[src/rtl/irq_source_ctrl_pkg.sv]
`default_nettype none
// ============================================================================
// Module   : irq_pkg
// Purpose  : Shared register map, CTRL bit positions and reset-FSM state type.
// Revision : 1.0 - initial release
// ============================================================================
package irq_pkg;

  localparam logic [1:0] ADDR_IFR  = 2'd0;
  localparam logic [1:0] ADDR_IER  = 2'd1;
  localparam logic [1:0] ADDR_CTRL = 2'd2;
  localparam logic [1:0] ADDR_RAW  = 2'd3;

  localparam int CTRL_SOFT_RES = 0;
  localparam int CTRL_NMI      = 1;

  typedef enum logic {
    RST_HOLD = 1'b0,
    RST_RUN  = 1'b1
  } rst_state_t;

endpackage
`default_nettype wire

[src/rtl/irq_source_ctrl_sync_fall_detect.sv]
`default_nettype none
// ============================================================================
// Module   : sync_fall_detect
// Purpose  : Multi-flop synchronizer (resets to 1) with a falling-edge pulse.
// Revision : 1.0 - initial release
// ============================================================================
module sync_fall_detect #(
  parameter int STAGES = 2
) (
  input  logic clk,
  input  logic rst_n,
  input  logic async_in,
  output logic sync_out,
  output logic fall_pulse
);

  logic [STAGES-1:0] r_sync;
  logic              r_prev;

  always_ff @(posedge clk or negedge rst_n) begin
    if (!rst_n) begin
      r_sync <= '1;
      r_prev <= 1'b1;
    end else begin
      r_sync <= {r_sync[STAGES-2:0], async_in};
      r_prev <= r_sync[STAGES-1];
    end
  end

  assign sync_out   = r_sync[STAGES-1];
  // One-cycle pulse, high during the cycle the synchronized level first reads 0.
  assign fall_pulse = r_prev & ~r_sync[STAGES-1];

endmodule
`default_nettype wire

[src/rtl/irq_source_ctrl.sv]
`default_nettype none
// ============================================================================
// Module   : irq_source_ctrl
// Purpose  : Drives 65C02 RESB/NMIB/IRQB: reset stretch, NMI pulses, IRQ flags.
// Revision : 1.0 - initial release
// ============================================================================
module irq_source_ctrl #(
  parameter int N_IRQ       = 8,
  parameter int SYNC_STAGES = 2,
  parameter int RES_STRETCH = 4,
  parameter int NMI_PULSE   = 2
) (
  input  logic             clk,
  input  logic             resb,
  input  logic             ext_resb_in,
  input  logic             ext_nmib_in,
  input  logic [N_IRQ-1:0] irq_req,
  input  logic             reg_wr,
  input  logic             reg_rd,
  input  logic [1:0]       reg_addr,
  input  logic [7:0]       reg_wdata,
  output logic [7:0]       reg_rdata,
  output logic             cpu_resb,
  output logic             cpu_nmib,
  output logic             cpu_irqb
);

  import irq_pkg::*;

  localparam int c_RES_W = $clog2(RES_STRETCH + 1);
  localparam int c_NMI_W = $clog2(NMI_PULSE + 1);

  rst_state_t         r_state;
  logic [c_RES_W-1:0] r_res_cnt;
  logic [c_NMI_W-1:0] r_nmi_cnt;
  logic [c_NMI_W-1:0] w_nmi_cnt_nxt;
  logic               r_nmib;
  logic               r_irqb;
  logic [N_IRQ-1:0]   r_ifr;
  logic [N_IRQ-1:0]   r_ier;
  logic [N_IRQ-1:0]   r_irq_prev;
  logic [N_IRQ-1:0]   w_irq_rise;
  logic [N_IRQ-1:0]   w_ifr_clr;
  logic [7:0]         r_rdata;
  logic [7:0]         w_ifr8;
  logic [7:0]         w_ier8;
  logic [7:0]         w_raw8;
  logic [7:0]         w_rd_mux;

  logic w_ext_resb_sync;
  logic w_unused_resb_fall;
  logic w_unused_nmib_level;
  logic w_nmib_fall;

  sync_fall_detect #(.STAGES(SYNC_STAGES)) u_sync_resb (
    .clk        (clk),
    .rst_n      (resb),
    .async_in   (ext_resb_in),
    .sync_out   (w_ext_resb_sync),
    .fall_pulse (w_unused_resb_fall)
  );

  sync_fall_detect #(.STAGES(SYNC_STAGES)) u_sync_nmib (
    .clk        (clk),
    .rst_n      (resb),
    .async_in   (ext_nmib_in),
    .sync_out   (w_unused_nmib_level),
    .fall_pulse (w_nmib_fall)
  );

  logic w_run;
  logic w_wr_en;
  logic w_ctrl_wr;
  logic w_soft_req;
  logic w_res_cause;
  logic w_to_hold;
  logic w_block;
  logic w_nmi_trig;

  assign w_run       = (r_state == RST_RUN);
  assign w_wr_en     = reg_wr & w_run;
  assign w_ctrl_wr   = w_wr_en & (reg_addr == ADDR_CTRL);
  assign w_soft_req  = w_ctrl_wr & reg_wdata[CTRL_SOFT_RES];
  assign w_res_cause = ~w_ext_resb_sync | w_soft_req;
  assign w_to_hold   = w_run & w_res_cause;
  // NMI/IRQ are suppressed in HOLD and on the very edge that enters it.
  assign w_block     = ~w_run | w_to_hold;
  assign w_nmi_trig  = w_nmib_fall | (w_ctrl_wr & reg_wdata[CTRL_NMI]);

  always_ff @(posedge clk or negedge resb) begin
    if (!resb) begin
      r_state   <= RST_HOLD;
      r_res_cnt <= c_RES_W'(RES_STRETCH);
    end else begin
      case (r_state)
        RST_HOLD: begin
          if (w_res_cause) begin
            r_res_cnt <= c_RES_W'(RES_STRETCH);
          end else if (r_res_cnt == c_RES_W'(1)) begin
            r_state <= RST_RUN;
          end else begin
            r_res_cnt <= r_res_cnt - c_RES_W'(1);
          end
        end
        RST_RUN: begin
          if (w_res_cause) begin
            r_state   <= RST_HOLD;
            r_res_cnt <= c_RES_W'(RES_STRETCH);
          end
        end
        default: begin
          r_state   <= RST_HOLD;
          r_res_cnt <= c_RES_W'(RES_STRETCH);
        end
      endcase
    end
  end

  always_comb begin
    w_nmi_cnt_nxt = '0;
    if (w_block) begin
      w_nmi_cnt_nxt = '0;
    end else if (r_nmi_cnt != '0) begin
      w_nmi_cnt_nxt = r_nmi_cnt - c_NMI_W'(1);
    end else if (w_nmi_trig) begin
      w_nmi_cnt_nxt = c_NMI_W'(NMI_PULSE);
    end
  end

  always_ff @(posedge clk or negedge resb) begin
    if (!resb) begin
      r_nmi_cnt <= '0;
      r_nmib    <= 1'b1;
    end else begin
      r_nmi_cnt <= w_nmi_cnt_nxt;
      r_nmib    <= (w_nmi_cnt_nxt == '0);
    end
  end

  assign w_irq_rise = irq_req & ~r_irq_prev;
  assign w_ifr_clr  = (w_wr_en && reg_addr == ADDR_IFR) ? reg_wdata[N_IRQ-1:0] : '0;

  always_ff @(posedge clk or negedge resb) begin
    if (!resb) begin
      r_irq_prev <= '0;
      r_ifr      <= '0;
      r_ier      <= '0;
      r_irqb     <= 1'b1;
    end else begin
      r_irq_prev <= irq_req;
      if (!w_run) begin
        r_ifr <= '0;
        r_ier <= '0;
      end else begin
        // Rising edges are OR-ed in after the W1C mask, so a set wins a clear.
        r_ifr <= (r_ifr & ~w_ifr_clr) | w_irq_rise;
        if (w_wr_en && reg_addr == ADDR_IER) begin
          r_ier <= reg_wdata[N_IRQ-1:0];
        end
      end
      r_irqb <= w_block ? 1'b1 : ~|(r_ifr & r_ier);
    end
  end

  always_comb begin
    w_ifr8 = '0;
    w_ier8 = '0;
    w_raw8 = '0;
    w_ifr8[N_IRQ-1:0] = r_ifr;
    w_ier8[N_IRQ-1:0] = r_ier;
    w_raw8[N_IRQ-1:0] = irq_req;
  end

  always_comb begin
    w_rd_mux = '0;
    case (reg_addr)
      ADDR_IFR:  w_rd_mux = w_ifr8;
      ADDR_IER:  w_rd_mux = w_ier8;
      ADDR_CTRL: w_rd_mux = {~r_irqb, ~r_nmib, 6'b0};
      ADDR_RAW:  w_rd_mux = w_raw8;
      default:   w_rd_mux = '0;
    endcase
  end

  always_ff @(posedge clk or negedge resb) begin
    if (!resb) begin
      r_rdata <= '0;
    end else if (reg_rd) begin
      r_rdata <= w_rd_mux;
    end
  end

  assign reg_rdata = r_rdata;
  assign cpu_resb  = w_run;
  assign cpu_nmib  = r_nmib;
  assign cpu_irqb  = r_irqb;

endmodule
`default_nettype wire

[config.mk]
export PLATFORM = ihp-sg13g2
export DESIGN_NAME = irq_source_ctrl
export DESIGN_NICKNAME = d
export VERILOG_FILES = /design/src/rtl/irq_source_ctrl_pkg.sv /design/src/rtl/irq_source_ctrl_sync_fall_detect.sv /design/src/rtl/irq_source_ctrl.sv
export SDC_FILE = /design/constraint.sdc
export NUM_CORES = 1
export LEC_CHECK = 0
export BUFFER_PORTS_ARGS = -buffer_cell sg13g2_buf_2
export CAP_MARGIN = 20
export CORE_MARGIN = 18
export CORE_UTILIZATION = 55
export DETAILED_ROUTE_END_ITERATION = 8
export HOLD_SLACK_MARGIN = 0.03
export PLACE_DENSITY = 0.8
export SLEW_MARGIN = 10
export SYNTH_ARGS = -nofsm -noshare
export SYNTH_HDL_FRONTEND = slang
export SYNTH_HIERARCHICAL = 1
export SYNTH_SLANG_ARGS = --single-unit
[constraint.sdc]
create_clock -name clk -period 1 [get_ports clk]
set_input_delay 0.2 -clock clk [delete_from_list [all_inputs] [get_ports clk]]
set_output_delay 0.2 -clock clk [all_outputs]
set_load 0.02 [all_outputs]
; ---- After elaboration in Yosys (flattened, before gate mapping)
; Index checks and enable logic that the tools add are counted.
[op_classes]
bitwise = 20
eq_ne = 7
n_mux = 17
n_reduce_logical = 8
add_sub_neg = 2
[op_table]
columns = cell, n
row1 = 8-bit two-way mux, 4
row2 = 8-bit one-hot mux with 4 select lines, 1
row3 = 8-bit AND, 3
row4 = 8-bit inverter, 2
row5 = 3-bit two-way mux, 3
row6 = 8-bit bitwise OR, 1
row7 = 8-bit OR reduction, 1
row8 = 1-bit AND, 6
row9 = 2-bit two-way mux, 3
row10 = 3-bit one-hot mux with 2 select lines, 1
row11 = 1-bit inverter, 5
row12 = "2-bit equality test, second input constant", 2
row13 = 2-bit zero test, 2
row14 = 1-bit two-way mux, 4
row15 = "2-bit by 1-bit != test with 1-bit output, second input constant", 2
row16 = "3-bit by 1-bit equality test with 1-bit output, second input constant", 1
row17 = "3-bit != test, second input constant", 1
row18 = 1-bit bitwise OR, 3
row19 = "3-bit by 1-bit subtractor with 3-bit output, second input constant", 1
row20 = "2-bit by 1-bit equality test with 1-bit output, second input constant", 1
row21 = 1-bit logical AND, 2
row22 = 1-bit one-hot mux with 2 select lines, 1
row23 = 2-bit AND reduction, 1
row24 = 2-bit nonzero test, 1
row25 = 2 further kinds, 2
[totals]
elab_cells = 66
register_bits = 45

; ---- Logic depth before layout (Yosys ltp)
; Gate-level depths: netlist (run 1).
[depth]
depth_word = 8
mapped_depth = 4

; ---- By module
; The synthesis (run 1) kept the hierarchy.
[modules_own_cells]
columns = module, seq_area_each_um2, cells_each, instances, area_each_um2
row1 = irq_source_ctrl, 1959.6, 164, 1, 3359.9
row2 = sync_fall_detect, 147.0, 6, 2, 170.6

; ---- Least setup slack after synthesis (run 1)
; OpenSTA, ideal clock, no wires.
[synth_timing]
path_type = input to register
start = input reg_addr[0]
end = register r_nmi_cnt[1]
setup_time_ns = 0.138
path_stages = 4
required_time_ns = 0.862
setup_slack_ns = 0.184
n_path_buf = 1
arrival_ns = 0.677
cell_sequence = buf_16 > nand2b_2 > or4_1 > a221oi_1
[synth_via]
elab_chain_cells = 7
elab_cells_between_ends = 11
cone_classes = eq/ne (1) / mux (3) / bitwise (7)
[synth_lines]
columns = element, line_no
row1 = "start, declared", irq_source_ctrl.sv:20  ; input logic [1:0] reg_addr,
row2 = 2-bit equality test (*), irq_source_ctrl.sv:82  ; assign w_ctrl_wr = w_wr_en & (reg_addr == ADDR_CTRL);
row3 = 1-bit AND (*), irq_source_ctrl.sv:82
row4 = 1-bit AND (on tied branches), "irq_source_ctrl.sv:88, irq_source_ctrl.sv:83"
row5 = 1-bit bitwise OR (on tied branches), "irq_source_ctrl.sv:88, irq_source_ctrl.sv:84"
row6 = 2-bit two-way mux or 1-bit AND (tied branches), "irq_source_ctrl.sv:125, irq_source_ctrl.sv:85"
row7 = 2-bit two-way mux or 1-bit bitwise OR (tied branches), "irq_source_ctrl.sv:123, irq_source_ctrl.sv:87"
row8 = 2-bit two-way mux (*), irq_source_ctrl.sv:121  ; if (w_block) begin
row9 = named net w_nmi_cnt_nxt[1], irq_source_ctrl.sv:36  ; logic [c_NMI_W-1:0] w_nmi_cnt_nxt;
row10 = "end signal, assigned", irq_source_ctrl.sv:135  ; r_nmi_cnt <= w_nmi_cnt_nxt;
row11 = "end, declared", irq_source_ctrl.sv:35  ; logic [c_NMI_W-1:0] r_nmi_cnt;
; Mark *: on every way through the listed nets, which the timed path passes. The rest lies on a longest branch.
; A chain may end at the register's enable or synchronous reset.

; ---- Worst setup path after layout (run 1)
[layout_timing]
start = register r_state, in the netlist cpu_resb
end = output cpu_resb
[layout_lines]
columns = element, line_no
row1 = "start, declared", irq_source_ctrl.sv:33  ; rst_state_t r_state;
row2 = "start signal, assigned", irq_source_ctrl.sv:92  ; r_state <= RST_HOLD;
row3 = "start signal, assigned", irq_source_ctrl.sv:100  ; r_state <= RST_RUN;
row4 = "start signal, assigned", irq_source_ctrl.sv:107  ; r_state <= RST_HOLD;
row5 = "end, declared", irq_source_ctrl.sv:23  ; output logic cpu_resb,
; No word-level cell between the ends.

==> results of run 1 <==
[state kept, by name, summed over array words and instances, names as in the netlist]
register,flops
r_ier,8
r_ifr,8
r_irq_prev,8
reg_rdata,8
r_res_cnt,3
r_nmi_cnt,2
u_sync_nmib/r_sync,2
u_sync_resb/r_sync,2
cpu_irqb,1
cpu_nmib,1
cpu_resb,1
u_sync_nmib/r_prev,1
[worst max-delay path by stage]
stage / startpoint / to / depth (start not counted)
6_report: cpu_resb / cpu_resb / 2
5_1_grt: cpu_resb / cpu_resb / 2
4_1_cts: cpu_resb / cpu_resb / 2
3_5_place_dp: reg_addr[0] / r_nmi_cnt[1] / 4
3_3_place_gp: reg_addr[0] / r_nmi_cnt[1] / 4
2_1_floorplan: reg_addr[0] / r_nmi_cnt[1] / 4
[critical path: cells and delay by family, from the launching register on]
kind | cells | cell delay (ns)
buffers and inverters | 2 | 0.25
DFF | 1 | 0.20
[layer usage]
metal / global-route usage [%] / vias to the layer above / wire length, um
Metal4: 0 / 0 / 36
Metal2: 15.9 / 664 / 3230
Metal1: - / 753 / -
Metal5: 0 / - / 0
Metal3: 10.1 / 16 / 2700
[cell type report]
class                   count  area, um^2  share of cell area, %
clock inverters             3        16.3                  0.394
flip-flops and latches     45        2200                   53.1
clock buffers               9         131                   3.15
repair buffers             51         466                   11.2
inverters                  10        54.4                   1.31
multi-input cells         112        1280                   30.8
[power by group through the flow]
stage	sequential, W	clock, W	combinational (W)
finish	0.00263	0.000729	0.000387
global route	0.00264	0.000811	0.000427
CTS	0.00263	0.000745	0.000386
detailed placement	0.00266	0	0.000385
global placement	0.00265	0	0.000369
floorplan	0.00267	0	0.000221
[per-stage QoR]
step	setup WS, ns	std cells	area, um^2	hold WS (ns)	util [%]
after floorplan	0.184	173	3630	0.184	-
after global placement	0.0704	218	4000	0.187	62.5
after detailed placement	0.0374	218	4000	0.189	62.5
after CTS	0.0444	230	4150	0.0671	64.8
after global routing	0.0620	230	4150	0.0515	64.8
final	0.119	230	4150	0.0734	64.8
[cells in the final DEF, fill, tap and decap left out]
cell type   n
nor2_1      8
nand2b_2    1
a21oi_1    17
nor2_2      1
nor3_2      1
buf_8       1
dfrbpq_1   45
a221oi_1    1
xnor2_1     1
buf_4      11
nand3b_1    4
nor2b_2     2
or4_1       1
buf_1      12
nand4_1     1
buf_2      36
inv_1      13
a22oi_1    10
nor3_1      3
or3_1       1
mux4_1      2
mux2_1     16
o21ai_1    13
nor2b_1    16
nand2_1     3
and2_1     10
==> impl_metrics.yaml, run 1 <==
global_route:
  antenna_found_initial: 0
  grt_pass1_vias: 1544
  grt_use_total_pct: 6.33
  grt_pass1_wl_um: 9700
  gr-total-overflow: 0
  grt_start_max_net_pins: 9
power:
  total_power_w: 0.00375
  p_sw_w: 0.000652
  combPwrFrac_pct: 10.3
  switching_share_pct: 17.4
  p_seq_share_pct: 70.2
  intPower_w: 0.00310
  p_leak_nw: 165
  p_clk_share_pct: 19.4
  vdd_drop_max_uv: 9930
  powerDensity_nw_per_um2: 904
cts:
  cts_root_buf: "buf_4"
  ctsHoldBuffers: 0
  cts_tree: "built"
  cts_sinks: 45
  path_clk_slew_ns: 0.05
  htreeDepth: 3
  clkLatencyLatePin_ns: 0.23
  cts_resized: 0
  numCtsBuffers: 9
  clockBufferDepth: 2
  post-cts-setup-buffer-count: 0
placement:
  dp_hpwl_um: 4680
  port_buffers: 34
  routabilityCongestion: 0.483
worst_hold_path:
  holdCritStartpoint: "irq_req[7]"
  hold_depth: 1
  hp-class: "in2reg"
  whs_endpoint: "r_irq_prev[7]"
cells_and_area:
  syn_to_final_growth_pct: 14.1
  antenna_cells: 0
  final_layout_size_suffix_gt1_share_pct: 23.0
  nFillCells: 311
  finalNetCount: 253
sta:
  finalSetupTns_ns: 0
  finalMaxSlewViolations: 0
  max_clock_freq_mhz: 1140
  final.period_utilization_pct: 88.1
  relSlewSlack_pct: 91.2
  drv_fanout: 0
  skew_ns: 0.00454
  rsz0062_at_grt: "no"
  period_minus_slack_ns: 0.881
  worstMarginPinSlew_ns: 0.221
  hold_violations: 0
  finalSetupViolCount: 0
yosys:
  ys_warn_count: 5
  avgSynthCellArea_um2: 21.0
  syn_area_um2: 3630
  syn-num-nets: 197
  syn_inst: 173
setup_path:
  timing.rr.end: "r_nmi_cnt[1]"
  crit_path_start_kind: "flip-flop"
  cp_cell_sequence: "buf_2 > buf_2"
  endpoint_kind: "primary output"
  required_ns: 0.80
  path_common_cell: "buf_2"
  slowest_stage: "dfrbpq_1"
  worst-setup-path-type: "reg2out"
  regToRegSetupSlack_ns: 0.13
  r2r-start: "cpu_resb"
  r2r_cells: 4
  worstPathMaxFanout: 8
  max_stage_delay_ns: 0.20
  crit_arrival_ns: 0.68
run:
  drv_cap: 0
routing:
  via_per_inst: 6.23
  drt_iter0_drc: 49
  dr.pass1.iters: 4
  postRouteAntennaNets: 0
  wl_um: 5970
  via_count: 1433
  drcViolationCount: 0
  wl_per_cell_um: 26.0
die:
  initial_core_util_pct: 56.8
  die_height_um: 117
  num_rows: 21
  die_w_um: 117
  num_tap_cells: 0
  ios: 35
  dieArea_um2: 13800
  coreArea_um2: 6400
run_status:
  outcome: "finished, final reports clean"
No activity file was read; power rests on OpenSTA's default activity.
==> run 2, diff against run 1 <==
--- a/config.mk
+++ b/config.mk
@@ -8,10 +8,10 @@
 export BUFFER_PORTS_ARGS = -buffer_cell sg13g2_buf_2
 export CAP_MARGIN = 20
 export CORE_MARGIN = 18
-export CORE_UTILIZATION = 55
+export CORE_UTILIZATION = 50
 export DETAILED_ROUTE_END_ITERATION = 8
 export HOLD_SLACK_MARGIN = 0.03
-export PLACE_DENSITY = 0.8
+export PLACE_DENSITY = 0.77
 export SLEW_MARGIN = 10
 export SYNTH_ARGS = -nofsm -noshare
 export SYNTH_HDL_FRONTEND = slang
==> constraint.sdc (replaced) <==
create_clock -name clk -period 0.8 [get_ports clk]
set_input_delay 0.16 -clock clk [delete_from_list [all_inputs] [get_ports clk]]
set_output_delay 0.16 -clock clk [all_outputs]
set_load 0.02 [all_outputs]
==> run 2 against run 1 <==
Clock-buffer cell count unchanged. Worst hold slack better by 0.057 ns. Clock skew up 0.0020 ns. Global-route usage about the same. Clock power up 24%. Sequential share of layout area down 4.3 points. Sequential cell count unchanged. Via count up 2.9%. Register-to-register slack worse by 0.10 ns. Highest routed layer unchanged. Design area up 8.9%.
==> impl_metrics.yaml, run 2 (synthesis gave the netlist of run 1 again) <==
die:
  dieArea_um2: 14700
  initial_core_util_pct: 51.4
  num_tap_cells: 0
  die_w_um: 121
  num_rows: 22
  die_height_um: 121
  coreArea_um2: 7070
  ios: 35
sta:
  rsz0062_at_grt: "yes"
  holdWs_ns: 0.131
  finalMaxSlewViolations: 0
  setup_ws_ns: 0.00145
  hold_violations: 0
  finalSetupViolCount: 0
  final.period_utilization_pct: 99.8
  relSlewSlack_pct: 93.4
  skew_ns: 0.00653
  max_clock_freq_mhz: 1250
  drv_fanout: 0
  period_minus_slack_ns: 0.799
  worstMarginPinSlew_ns: 0.166
setup_path:
  worst-setup-path-type: "in2reg"
  worstPathMaxFanout: 3
  endpoint_kind: "flip-flop"
  crit_arrival_ns: 0.90
  required_ns: 0.90
  max_stage_delay_ns: 0.36
  slowest_stage: "dlygate4sd3_1"
  cp_cell_sequence: "dlygate4sd3_1 > buf_2 > mux2_1 > a22oi_1 > a21oi_1"
  crit_path_start_kind: "input pin"
global_route:
  grt_pass1_vias: 1638
  antenna_found_initial: 0
  gr-total-overflow: 0
  grt_pass1_wl_um: 9940
  grt_start_max_net_pins: 9
  grt_use_total_pct: 6.34
cells_and_area:
  utilization_pct: 63.9
  final_layout_size_suffix_gt1_share_pct: 29.9
  finalNetCount: 274
  final_cell_mix: "buf_2, dfrbpq_1, a21oi_1, mux2_1, nor2b_1"
  syn_to_final_growth_pct: 24.3
  final_common_cell: "buf_2"
  antenna_cells: 0
routing:
  wl_metal2_um: 3300
  via_count: 1474
  drt_iter0_drc: 54
  dr.pass1.iters: 4
  maxUsedRoutingLayer: "Metal4"
  postRouteAntennaNets: 0
  dr_wl_metal4_um: 78
  wl_metal3_um: 2910
  wl_um: 6290
  via_per_inst: 5.87
  wl_per_cell_um: 25.1
  drcViolationCount: 0
placement:
  port_buffers: 34
  dp_hpwl_um: 4800
  routabilityCongestion: 0.507
  post-place-ws_ns: -0.0714
cts:
  clockBufferDepth: 2
  numCtsBuffers: 9
  cts_tree: "built"
  clkLatencyLatePin_ns: 0.23
  path_clk_slew_ns: 0.04
  cts_sinks: 45
  htreeDepth: 3
  cts_root_buf: "buf_4"
power:
  powerDensity_nw_per_um2: 1060
  vdd_drop_max_uv: 5900
  p_leak_nw: 191
run:
  drv_cap: 0
run_status:
  outcome: "finished, final reports clean"
worst_hold_path:
  hp-class: "in2reg"
-- run 2: worst max-delay path, delay by kind of cell --
kind | cells | cell delay [ns]
muxes | 1 | 0.11
buffers and inverters | 2 | 0.44
AOI/OAI and AO/OA | 2 | 0.18
-- run 2: cell type report --
cell class / instances / area [um^2]
fill: 346 / 2550
inverter: 10 / 56.2
clock inverter: 3 / 16.3
clock buffer: 9 / 131
sequential: 45 / 2210
multi-input combinational: 112 / 1300
timing repair buffer: 72 / 811
-- run 2: metrics by stage --
step	area [um^2]	cells	setup TNS (ns)	power, W
final	4520	251	0	0.00480
after global routing	4520	251	-0.0597	0.00498
after CTS	4470	250	-0.00111	0.00479
after detailed placement	4140	226	-0.630	0.00385
after global placement	4140	226	-0.519	0.00383
after floorplan	3640	173	0	0.00361
-- run 2: power by group --
group	internal [W]	total, W	switching [W]
Clock	0.000425	0.000906	0.000482
Sequential	0.00322	0.00330	0.0000829
Combinational	0.000327	0.000590	0.000263
-- run 2: path summary, 6_finish.rpt --
path,startpoint,end,slack (ns),cells after the start
hold reg to reg,u_sync_resb/r_sync[0],u_sync_resb/r_sync[1],0.20,0
max in group asynchronous,resb,r_irq_prev[4],0.40,3
setup reg to reg,cpu_resb,r_res_cnt[0],0.03,5
setup / recovery,irq_req[3],reg_rdata[3],0.001,5
hold / removal,reg_rd,reg_rdata[1],0.13,2
min in group asynchronous,resb,u_sync_nmib/r_sync[0],0.19,2
-- run 2: metal layers --
metal	track usage [%]	up-vias
Metal1	-	801
Metal2	15.3	656
Metal3	10.6	17
Metal4	0	0
Metal5	0	-
-- run 2: timing repair --
| item | CTS | global route |
|---|---|---|
| hold buffers | 10 | 0 |
| endpoints found under the setup margin | 2 | 8 |
| resized for setup | 2 | 7 |
| setup buffers | 2 | 1 |
| pin swaps | 0 | 3 |
| hold endpoints to repair | 10 | 0 |
==> run 3, diff against run 2 <==
--- a/config.mk
+++ b/config.mk
@@ -10,10 +10,9 @@
 export CORE_MARGIN = 18
 export CORE_UTILIZATION = 50
 export DETAILED_ROUTE_END_ITERATION = 8
-export HOLD_SLACK_MARGIN = 0.03
+export HOLD_SLACK_MARGIN = 0.06
 export PLACE_DENSITY = 0.77
 export SLEW_MARGIN = 10
 export SYNTH_ARGS = -nofsm -noshare
 export SYNTH_HDL_FRONTEND = slang
-export SYNTH_HIERARCHICAL = 1
 export SYNTH_SLANG_ARGS = --single-unit
==> run 3 against run 2 <==
Sequential power hardly changed. Critical path depth is 1 lower. Synthesized cell count unchanged. Largest cell class unchanged. Setup slack got worse by 0.0014 ns. Fmax down 0.18%. Sequential share of layout area grew 0.78 points. Critical path type unchanged. Largest power group unchanged. Core utilization decreased by 0.64 points. Clock power increased by 1%. Cell count unchanged. Synthesized area is 0.25% lower. Die area down 0.17%. Routed wire length is 0.91% higher.
==> impl_metrics.yaml, run 3 <==
setup_path:
  cp_cell_sequence: "dlygate4sd3_1 > buf_2 > mux4_1 > mux2_1"
  slowest_stage: "dlygate4sd3_1"
  max_stage_delay_ns: 0.36
  required_ns: 0.91
  crit_arrival_ns: 0.91
  endpoint_kind: "flip-flop"
  crit_path_start_kind: "input pin"
  worst-setup-path-type: "in2reg"
  worstPathMaxFanout: 3
yosys:
  ys.flop_type: "dfrbpq_1"
  avgSynthCellArea_um2: 21.0
  ys_types: 21
  synth.area.top_cells: "dfrbpq_1, mux2_1, nor2b_1, a21oi_1, o21ai_1"
  yosysSeqAreaShare_pct: 60.8
  syn_area_um2: 3630
  synth_common_cells: "dfrbpq_1, nor2b_1, a21oi_1, mux2_1, o21ai_1"
  synth_top_area_share_pct: 60.8
  syn_inst: 173
  synth_most_common_cell: "dfrbpq_1"
  ys_warn_count: 1
  syn-num-nets: 197
  synth_seq_cells: 45
  synth.largest_area_cell: "dfrbpq_1"
die:
  die_height_um: 121
  coreArea_um2: 7030
  initial_core_util_pct: 51.6
  num_rows: 22
  dieArea_um2: 14700
  num_tap_cells: 0
  die_w_um: 121
  ios: 35
cts:
  cts_tree: "built"
  post-cts-setup-buffer-count: 0
  clockBufferDepth: 2
  cts_root_buf: "buf_4"
  htreeDepth: 3
  clkLatencyLatePin_ns: 0.23
  cts_sinks: 45
  numCtsBuffers: 9
  path_clk_slew_ns: 0.04
global_route:
  antenna_found_initial: 0
  grt_pass1_vias: 1570
  grt_pass1_wl_um: 10200
  grt_use_total_pct: 6.52
  gr-total-overflow: 0
  grt_start_max_net_pins: 9
sta:
  max_clock_freq_mhz: 1250
  finalMaxSlewViolations: 0
  final.period_utilization_pct: 100
  rsz0062_at_grt: "yes"
  worstMarginPinSlew_ns: 0.161
  skew_ns: 0.00588
  finalSetupViolCount: 0
  drv_fanout: 0
  period_minus_slack_ns: 0.800
  hold_violations: 0
  relSlewSlack_pct: 93.6
power:
  switching_share_pct: 17.5
  powerDensity_nw_per_um2: 1070
  p_seq_share_pct: 69.0
  p_leak_nw: 193
  p_clk_share_pct: 19.3
  intPower_w: 0.00393
  p_sw_w: 0.000833
  vdd_drop_max_uv: 8730
  combPwrFrac_pct: 11.8
run_status:
  outcome: "finished, final reports clean"
placement:
  port_buffers: 34
  place_inst: 229
  dp_hpwl_um: 4700
  placed_cell_area_um2: 4110
  routabilityCongestion: 0.462
cells_and_area:
  nFillCells: 340
  utilization_pct: 63.3
  antenna_cells: 0
  final_common_cell: "dfrbpq_1"
  final_layout_size_suffix_gt1_share_pct: 24.3
  syn_to_final_growth_pct: 22.7
  stdcell_count: 251
  final_area_um2: 4450
  final_cell_mix: "dfrbpq_1, buf_2, nor2b_1, a21oi_1, mux2_1"
  finalNetCount: 274
routing:
  drcViolationCount: 0
  wl_per_cell_um: 25.3
  wl_um: 6350
  via_count: 1468
  via_per_inst: 5.85
  postRouteAntennaNets: 0
  dr.pass1.iters: 4
  drt_iter0_drc: 89
run:
  drv_cap: 0
worst_hold_path:
  hp-class: "in2reg"
run 3: routing by layer:
| metal | wire length (um) | GRT usage [%] | part of all wire (%) |
|---|---|---|---|
| Metal2 | 3530 | 17.0 | 56 |
| Metal3 | 2720 | 9.88 | 43 |
| Metal5 | 0 | 0 | 0 |
| Metal4 | 89 | 0 | 1.4 |
run 3: path summary, 6_finish.rpt:
path	from	depth (start not counted)	slack (ns)	end
max in group asynchronous	resb	3	0.40	r_irq_prev[4]
worst min-delay path	reg_rd	2	0.13	reg_rdata[1]
worst min register to register	u_sync_nmib.r_sync[0]	0	0.20	u_sync_nmib.r_sync[1]
min in group asynchronous	resb	1	0.17	u_sync_nmib.r_sync[1]
worst max register to register	cpu_resb	4	0.03	r_res_cnt[2]
worst max-delay path	irq_req[7]	4	0.00004	reg_rdata[7]
run 3: final cells by class:
cell class              count  area, um^2  share of cell area, %
inverters                  10        54.4                   1.22
flip-flops and latches     45        2210                   49.6
repair buffers             73         798                   18.0
clock inverters             3        16.3                  0.367
multi-input cells         111        1240                   27.9
clock buffers               9         131                   2.94
run 3: timing repair:
item	CTS	global route
resized for setup	4	3
hold buffers	10	0
endpoints found under the hold margin	10	0
endpoints found under the setup margin	3	6
pin swaps	0	2
run 3: power by group through the flow:
| stage | combinational, W | clock (W) | sequential (W) |
|---|---|---|---|
| CTS | 0.000556 | 0.000936 | 0.00329 |
| floorplan | 0.000276 | 0 | 0.00333 |
| global placement | 0.000488 | 0 | 0.00332 |
| finish | 0.000560 | 0.000918 | 0.00329 |
| global route | 0.000619 | 0.00103 | 0.00330 |
| detailed placement | 0.000497 | 0 | 0.00332 |
run 3: per-stage QoR:
step	worst slack, ns	TNS [ns]	power, W	hold slack [ns]
2_1_floorplan	0.0236	0	0.00361	0.184
3_3_place_gp	-0.0573	-0.500	0.00380	0.190
5_1_grt	-0.0316	-0.0670	0.00495	0.117
3_5_place_dp	-0.0571	-0.689	0.00382	0.190
4_1_cts	0.0119	0	0.00478	0.129
6_report	0.0000401	0	0.00477	0.135
run 3: kinds of logic after synthesis:
kind of cell	count (synthesis)	synth area share [%]
xor gates and xnor gates	1	0.400
buffers and inverters	17	5.06
DFF	45	60.8
AOI/OAI and AO/OA	42	11.2
and+or+nand+nor	50	12.5
muxes	18	10.1
run 3: worst max-delay path: cells and delay by family:
family	cells	cell delay, ns
buf+inv	2	0.44
mux	2	0.32
